## config.mk

```make
export PLATFORM = asap7
export DESIGN_NAME = prng_word_gen
export DESIGN_NICKNAME = d
export VERILOG_FILES = /design/src/rtl/prng_pkg.sv /design/src/rtl/lfsr_unroll.sv /design/src/rtl/prng_word_gen.sv
export SDC_FILE = /design/constraint.sdc
export NUM_CORES = 2
export LEC_CHECK = 0
export ABC_AREA = 1
export BUFFER_PORTS_ARGS = -buffer_cell BUFx2_ASAP7_75t_R
export CORE_MARGIN = 2
export CORE_UTILIZATION = 55
export CORNER = WC
export DETAILED_ROUTE_END_ITERATION = 8
export GPL_ROUTABILITY_DRIVEN = 0
export MAX_ROUTING_LAYER = M5
export PLACE_DENSITY_LB_ADDON = 0.25
export SKIP_CTS_REPAIR_TIMING = 1
export SYNTH_ARGS = -nofsm -noshare
export SYNTH_HDL_FRONTEND = slang
export SYNTH_SLANG_ARGS = --single-unit
```

## constraint.sdc

```tcl
# times in ps, capacitances in fF
create_clock -name clk -period 9340 [get_ports clk]
set_input_delay 934 -clock clk [delete_from_list [all_inputs] [get_ports clk]]
set_output_delay 934 -clock clk [all_outputs]
set_load 5 [all_outputs]
```

## src/rtl/prng_pkg.sv

```systemverilog
// Shared FSM state type and LFSR helpers for the pseudo-random word generator.
// Tap masks are returned at the widest supported length; callers keep the low STATE_WIDTH bits.
package prng_pkg;

    typedef enum logic [1:0] {
        IDLE = 2'd0,
        FILL = 2'd1,
        HOLD = 2'd2
    } prng_state_e;

    localparam int unsigned LFSR_MAX_W = 128;

    function automatic logic [LFSR_MAX_W-1:0] lfsr_taps(input int unsigned width);
        logic [LFSR_MAX_W-1:0] mask;
        mask = '0;
        case (width)
            32: begin
                mask[31] = 1'b1;
                mask[29] = 1'b1;
                mask[25] = 1'b1;
                mask[24] = 1'b1;
            end
            64: begin
                mask[63] = 1'b1;
                mask[62] = 1'b1;
                mask[60] = 1'b1;
                mask[59] = 1'b1;
            end
            128: begin
                mask[127] = 1'b1;
                mask[125] = 1'b1;
                mask[100] = 1'b1;
                mask[98]  = 1'b1;
            end
            default: mask = '0;
        endcase
        return mask;
    endfunction

    // Bits above the real LFSR length may carry junk; the mask never selects them.
    function automatic logic [LFSR_MAX_W-1:0] lfsr_step(input logic [LFSR_MAX_W-1:0] state,
                                                         input logic [LFSR_MAX_W-1:0] mask);
        return {state[LFSR_MAX_W-2:0], ^(state & mask)};
    endfunction

endpackage

```

## src/rtl/lfsr_unroll.sv

```systemverilog
// Combinational BITS_PER_CYCLE-step unroll of the Fibonacci LFSR.
// fb_bits holds the feedback bits with the earliest step in the MSB.
module lfsr_unroll
    import prng_pkg::*;
#(
    parameter int unsigned STATE_WIDTH    = 64,
    parameter int unsigned BITS_PER_CYCLE = 8
) (
    input  logic [STATE_WIDTH-1:0]    state,
    output logic [STATE_WIDTH-1:0]    next_state,
    output logic [BITS_PER_CYCLE-1:0] fb_bits
);

    localparam logic [LFSR_MAX_W-1:0] TAP_MASK = lfsr_taps(STATE_WIDTH);

    logic [LFSR_MAX_W-1:0] s;

    always_comb begin
        s       = LFSR_MAX_W'(state);
        fb_bits = '0;
        for (int i = 0; i < int'(BITS_PER_CYCLE); i++) begin
            s = lfsr_step(s, TAP_MASK);
            fb_bits[int'(BITS_PER_CYCLE) - 1 - i] = s[0];
        end
        next_state = s[STATE_WIDTH-1:0];
    end

endmodule

```

## src/rtl/prng_word_gen.sv

```systemverilog
// LFSR word generator: assembles OUT_WIDTH-bit words from an unrolled LFSR and offers
// them on a valid/ready interface, with runtime seeding and odd/top-bit forcing.
//
// state | meaning
// IDLE  | waiting for gen_en, LFSR frozen
// FILL  | LFSR advancing, one chunk of BITS_PER_CYCLE bits per clock into the buffer
// HOLD  | completed word presented on out_word until out_ready
module prng_word_gen
    import prng_pkg::*;
#(
    parameter int unsigned            STATE_WIDTH    = 64,
    parameter int unsigned            OUT_WIDTH      = 512,
    parameter int unsigned            BITS_PER_CYCLE = 8,
    parameter logic [STATE_WIDTH-1:0] DEFAULT_SEED   = STATE_WIDTH'(64'hA5A5_5A5A_0F0F_F0F0)
) (
    input  logic                   clk,
    input  logic                   rst,
    input  logic                   gen_en,
    input  logic                   seed_load,
    input  logic [STATE_WIDTH-1:0] seed_in,
    input  logic                   odd_mode,
    output logic                   out_valid,
    input  logic                   out_ready,
    output logic [OUT_WIDTH-1:0]   out_word,
    output logic                   busy
);

    localparam int unsigned      NCHUNK     = OUT_WIDTH / BITS_PER_CYCLE;
    localparam int unsigned      CNT_W      = $clog2(NCHUNK + 1);
    localparam int unsigned      IDX_W      = $clog2(OUT_WIDTH);
    localparam logic [CNT_W-1:0] LAST_CHUNK = CNT_W'(NCHUNK - 1);

    if (!(STATE_WIDTH == 32 || STATE_WIDTH == 64 || STATE_WIDTH == 128)) begin : g_bad_state_width
        $error("prng_word_gen: STATE_WIDTH must be 32, 64 or 128");
    end
    if (BITS_PER_CYCLE == 0 || BITS_PER_CYCLE > STATE_WIDTH) begin : g_bad_bpc
        $error("prng_word_gen: BITS_PER_CYCLE must be 1..STATE_WIDTH");
    end
    if (OUT_WIDTH < BITS_PER_CYCLE || (OUT_WIDTH % BITS_PER_CYCLE) != 0) begin : g_bad_out_width
        $error("prng_word_gen: OUT_WIDTH must be a nonzero multiple of BITS_PER_CYCLE");
    end
    if (DEFAULT_SEED == '0) begin : g_bad_seed
        $error("prng_word_gen: DEFAULT_SEED must be nonzero");
    end

    prng_state_e               state_q, state_d;
    logic [STATE_WIDTH-1:0]    lfsr_q, lfsr_d, lfsr_next;
    logic [OUT_WIDTH-1:0]      buf_q, buf_d;
    logic [OUT_WIDTH-1:0]      word_q, word_d;
    logic [CNT_W-1:0]          cnt_q, cnt_d;
    logic [BITS_PER_CYCLE-1:0] fb_bits;
    logic [IDX_W-1:0]          chunk_lsb;

    lfsr_unroll #(
        .STATE_WIDTH    (STATE_WIDTH),
        .BITS_PER_CYCLE (BITS_PER_CYCLE)
    ) u_lfsr_unroll (
        .state      (lfsr_q),
        .next_state (lfsr_next),
        .fb_bits    (fb_bits)
    );

    // Chunks are placed from the top down by counter index, which yields the same word as a
    // left-shifting buffer once all NCHUNK chunks are in.
    always_comb begin
        state_d   = state_q;
        lfsr_d    = lfsr_q;
        buf_d     = buf_q;
        cnt_d     = cnt_q;
        word_d    = word_q;
        chunk_lsb = IDX_W'(OUT_WIDTH - BITS_PER_CYCLE - (32'(cnt_q) * BITS_PER_CYCLE));

        unique case (state_q)
            IDLE: begin
                if (gen_en) state_d = FILL;
            end
            FILL: begin
                lfsr_d = lfsr_next;
                buf_d[chunk_lsb +: BITS_PER_CYCLE] = fb_bits;
                if (cnt_q == LAST_CHUNK) begin
                    cnt_d   = '0;
                    word_d  = buf_d;
                    state_d = HOLD;
                    if (odd_mode) begin
                        word_d[0]           = 1'b1;
                        word_d[OUT_WIDTH-1] = 1'b1;
                    end
                end else begin
                    cnt_d = cnt_q + 1'b1;
                end
            end
            HOLD: begin
                if (out_ready) state_d = gen_en ? FILL : IDLE;
            end
            default: state_d = IDLE;
        endcase

        // A seed load wins over everything else; a coincident HOLD handshake has still happened.
        if (seed_load) begin
            lfsr_d  = (seed_in == '0) ? DEFAULT_SEED : seed_in;
            buf_d   = '0;
            cnt_d   = '0;
            state_d = IDLE;
        end
    end

    always_ff @(posedge clk or posedge rst) begin
        if (rst) begin
            state_q <= IDLE;
            lfsr_q  <= DEFAULT_SEED;
            buf_q   <= '0;
            word_q  <= '0;
            cnt_q   <= '0;
        end else begin
            state_q <= state_d;
            lfsr_q  <= lfsr_d;
            buf_q   <= buf_d;
            word_q  <= word_d;
            cnt_q   <= cnt_d;
        end
    end

    assign out_valid = (state_q == HOLD);
    assign busy      = (state_q == FILL);
    assign out_word  = word_q;

endmodule

```

* Word level (Yosys, flattened, before mapping) *
Cells that the tools add are included.

storage, ports and cells
  flip-flop bits (word level) = 1097

cells by class
  muxes and demuxes = 17
  equality and inequality tests = 6
  shift operators = 2
  reduce and logical (&&, ||, !) cells = 13
  add/subtract/negate cells = 3

operator list
  kind                      number
  $mux 512                  2
  $reduce_xor 128->1        8
  $bwmux 512                1
  $shift 8x11->512 const A  1
  $shiftx 8x11->512         1
  $mux 64                   3
  $logic_not 64->1          1
  $mux 7                    3
  $neg 9->11                1
  $sub 9x9->9 const A       1
  $mux 2                    4
  $add 7x1->7 const B       1
  $eq 7x6->1 const B        1
  $ne 3x2->1 const B        2
  $pmux 2 s3                1
  $mux 1                    3
  $ne 3x3->1 const B        1
  $reduce_and 3->1          1
  $eq 2x1->1 const B        1
  $eq 2x2->1 const B        1
  $logic_not 2->1           1
  $reduce_and 2->1          1
  $reduce_bool 2->1         1

* Depth between registers and ports, before layout *
  depth after elaboration = 6
  depth in mapped cells = 11
  mapped depth without buffers = 9

* Cells and area by module *
From an unflattened synthesis, not the netlist that was laid out.

second synthesis, totals
  cell total of the unflattened synthesis = 6176
  area, all modules = 891.990 µm²

modules (own cells, without submodules)
  module         cells an instance  area an instance (µm²)  seq. area each (µm²)  instances
  prng_word_gen  6093               884.087                 415.851               1
  lfsr_unroll    83                 7.902                   0.000                 1

* Worst setup path before layout *
Ideal clock, no wire load.

  kind = input to register
  start point = input seed_load
  end point = register buf_q[128]
  slack = 8040.7 ps
  setup time = 41.0 ps
  data arrival time = 1258.3 ps
  cell stages on the path = 8
  path buffers = 4
  cells stage by stage = INVx1 -> AND3x1 -> BUFx2 -> INVx1 -> BUFx2 -> BUFx2 -> BUFx2 -> OAI22x1

between the ends
  longest elaborated chain between the ends = 1

ends and longest elaborated chain
  element                                        line                  source
  from (decl)                                    prng_word_gen.sv:19   input logic seed_load,
  $mux 512 or $reduce_bool 2->1 (tied branches)  --
  to (signal assigned)                           prng_word_gen.sv:117  buf_q <= buf_d;
  to (decl)                                      prng_word_gen.sv:48   logic [OUT_WIDTH-1:0] buf_q, buf_d;

Parallel ways exist; a longest one is shown, timed or not.
A chain may end at the register's enable or synchronous reset.

* Final worst setup path *
  start point = input seed_load
  end point = register buf_q[439]

Same word-level chain as after synthesis.

==> metrics.txt <==
crit path kind in -> reg; most common cell in the netlist OAI21x1; CP arrival 1794 ps; Final min period 1652 ps; Fin. Hold Viols 0; Leak Pwr 10400 nW; clock latency on the worst-skew pair 167 ps; RR Endpoint out_word[27]$_DFFE_PP0P_; peak supply drop 0.174 mV; crit end category flop; CP Capture Point buf_q[439]$_DFFE_PP0P_; IO Count 584; pin count of the biggest net entering global routing 85; total number of vias 61600; Vias/cell 7.96; Max Buffers Root-to-Sink 3; Flop pwr share 0.338; R2R cell count 12; DRC 0; critical path launch point seed_load; Worst Tran Pin Value 330 ps; Final Max Tran Viols 40; switching part of the total 0.387; Layout Nets 7395; RSZ-0062 raised after global routing false; post-synth top area cell DFFASRHQNx1; wire length per cell 2.93 microns; clk root buf BUFx8; FMAX 605 MHz; core area 0.00158 sq mm; synth unique cells 40; worst hold slack 83.9 ps; register area share after synthesis 0.474; Hold Path Class reg -> reg; CTS tree built; Final Skew 21.9 ps; Reg-to-Reg Start cnt_q[4]$_DFFE_PP0P_; post-route cell area 978 sq um; vias in the first global route 53000; Slew headroom -0.0310; Synth top area share 0.474; Fin Setup TNS 0 ps; DRT iter0 DRCs 2079; setup violators final 0; #FFs+latches synth 1097; Synth async-reset ratio 1.00; logic gate share of total power 0.251; clock sink count 1097; Num CTS Buffers 60; Avg Cell Area, Syn 0.148 sq um; CP Max Fanout 54; share of cells above drive strength 1 0.137; Mapped Area 877 sq um; Critical Path Start Type input pin; Cell Pwr Density 200 mW/mm^2; Pre-antenna DRT Iters 4; n_diodes 0; switching pwr 0.0000756 W; first-pass GRT wire length 33.4 mm; DRT antenna net count 0; row cnt 147; R2R Setup Slk 8032 ps; outcome finished with violations; failing checks max-slew violations; Most used DFF post-synth DFFASRHQNx1; port bufs 583; Die H 43.9 microns; max cap viols 0; Area after DPL 953 sq um; Area contributors post-synth DFFASRHQNx1, OAI21x1, AOI21x1, NOR2x1, OR3x1; Clk pin slew, worst setup/hold paths 27 ps; initial core utilization 0.555; Die W 43.9 microns; Total Wirelength 22.7 mm; All-Layer GR Usage 0.178; Pint 0.000109 W; grt total ovfl 0; Clock power frac 0.412; H-tree depth 2; hpwl dp 16.3 mm; yosys synthesis warning count 1; Synth top cells by count OAI21x1, DFFASRHQNx1, AOI21x1; Mapped Cells 5933; final worst path period share 0.177; P&R area growth vs syn 11.5%; worst path required time 9482 ps; Die ar. 0.00193 sq mm
==> cell type report <==
class                   count  area (sq um)
clock buffers              81          21.7
flip-flops and latches   1097           416
multi-input cells        3718           395
well taps                 368          10.7
fillers                  8185           604
clock inverters            29          3.70
inverters                 653          29.1
tie cells                1097          48.0
repair buffers            698          53.7
==> cells by family (layout without fill, tap and decap cells) <==
group | after synthesis | after routing | synth area share
simple gates | 1584 | 1584 | 0.165
xor+xnor | 32 | 32 | 0.00585
compound gates | 2102 | 2102 | 0.280
other cells | 1 | 1097 | 0.0000499
buf+inv | 1117 | 1461 | 0.0756
flops | 1097 | 1097 | 0.474
==> metal layers <==
layer  GRT usage  wire, microns
M7             -              0
M5        0.0234            677
M3         0.271          11100
M6             -              0
M4        0.0472           3190
M2         0.328           7720
==> sequential cells by signal, indices dropped and copies added (netlist names) <==
| signal | cells |
|---|---|
| lfsr_q | 64 |
| out_word | 512 |
| cnt_q | 7 |
| buf_q | 512 |
| state_q | 2 |
==> power groups by stage <==
stage               Combinational [W]  Sequential (W)  Clock [W]
floorplan                   0.0000389       0.0000676          0
detailed placement          0.0000488       0.0000675          0
CTS                         0.0000489       0.0000660  0.0000805
global route                0.0000507       0.0000660  0.0000838
finish                      0.0000489       0.0000659  0.0000805
global placement            0.0000487       0.0000675          0
==> through the flow <==
step                       util  power [W]  worst slack, ps  instances
after floorplan               -   0.000106             1691       7029
after global placement    0.602   0.000116             7584       7631
after detailed placement  0.602   0.000116             7587       7631
after CTS                 0.618   0.000195             7757       7741
after global routing      0.618   0.000200             7684       7741
final                     0.618   0.000195             7688       7741
==> worst max-delay path: stages <==
cell     delay, ps
BUFx8           50
INVx3           76
AND3x1          57
INVx4           83
BUFx5          145
BUFx5          133
BUFx3          141
OAI21x1         33
==> how the worst min path moves through the flow <==
stage | cells past startpoint | startpoint | slack [ps] | to
2_1_floorplan | 1 | buf_q[0]$_DFFE_PP0P_ | 80 | buf_q[0]$_DFFE_PP0P_
3_3_place_gp | 1 | buf_q[389]$_DFFE_PP0P_ | 84 | buf_q[389]$_DFFE_PP0P_
3_5_place_dp | 1 | buf_q[133]$_DFFE_PP0P_ | 84 | buf_q[133]$_DFFE_PP0P_
4_1_cts | 1 | buf_q[133]$_DFFE_PP0P_ | 84 | buf_q[133]$_DFFE_PP0P_
5_1_grt | 1 | lfsr_q[30]$_DFFE_PP0P_ | 88 | lfsr_q[30]$_DFFE_PP0P_
6_report | 1 | buf_q[133]$_DFFE_PP0P_ | 84 | buf_q[133]$_DFFE_PP0P_
==> placed cells by master (no fill, tap or decap), types with 6 or more instances in the layout <==
cell         instances
AOI21x1            801
BUFx5               46
AND4x1               9
BUFx10               7
OAI21x1           1106
BUFx3               16
AO22x1              11
XOR2x2              21
INVx6                6
NOR2x1             599
OR3x1              436
OAI22x1             37
BUFx8                8
NOR2x2              22
OA21x2              33
BUFx2              638
AOI22x1             10
BUFx6f               7
INVx3               11
AO221x1             15
NAND2x1            369
AND3x1              31
AO21x1              69
OA22x2              16
NAND2x2             23
INVx2               15
XNOR2x2             11
TIEHIx1           1097
INVx1              629
BUFx16f             57
AND2x2              34
INVx4               12
DFFASRHQNx1       1097
NOR3x1              40
OR2x2               15
Note: power is estimated with default switching activity, not from simulation.
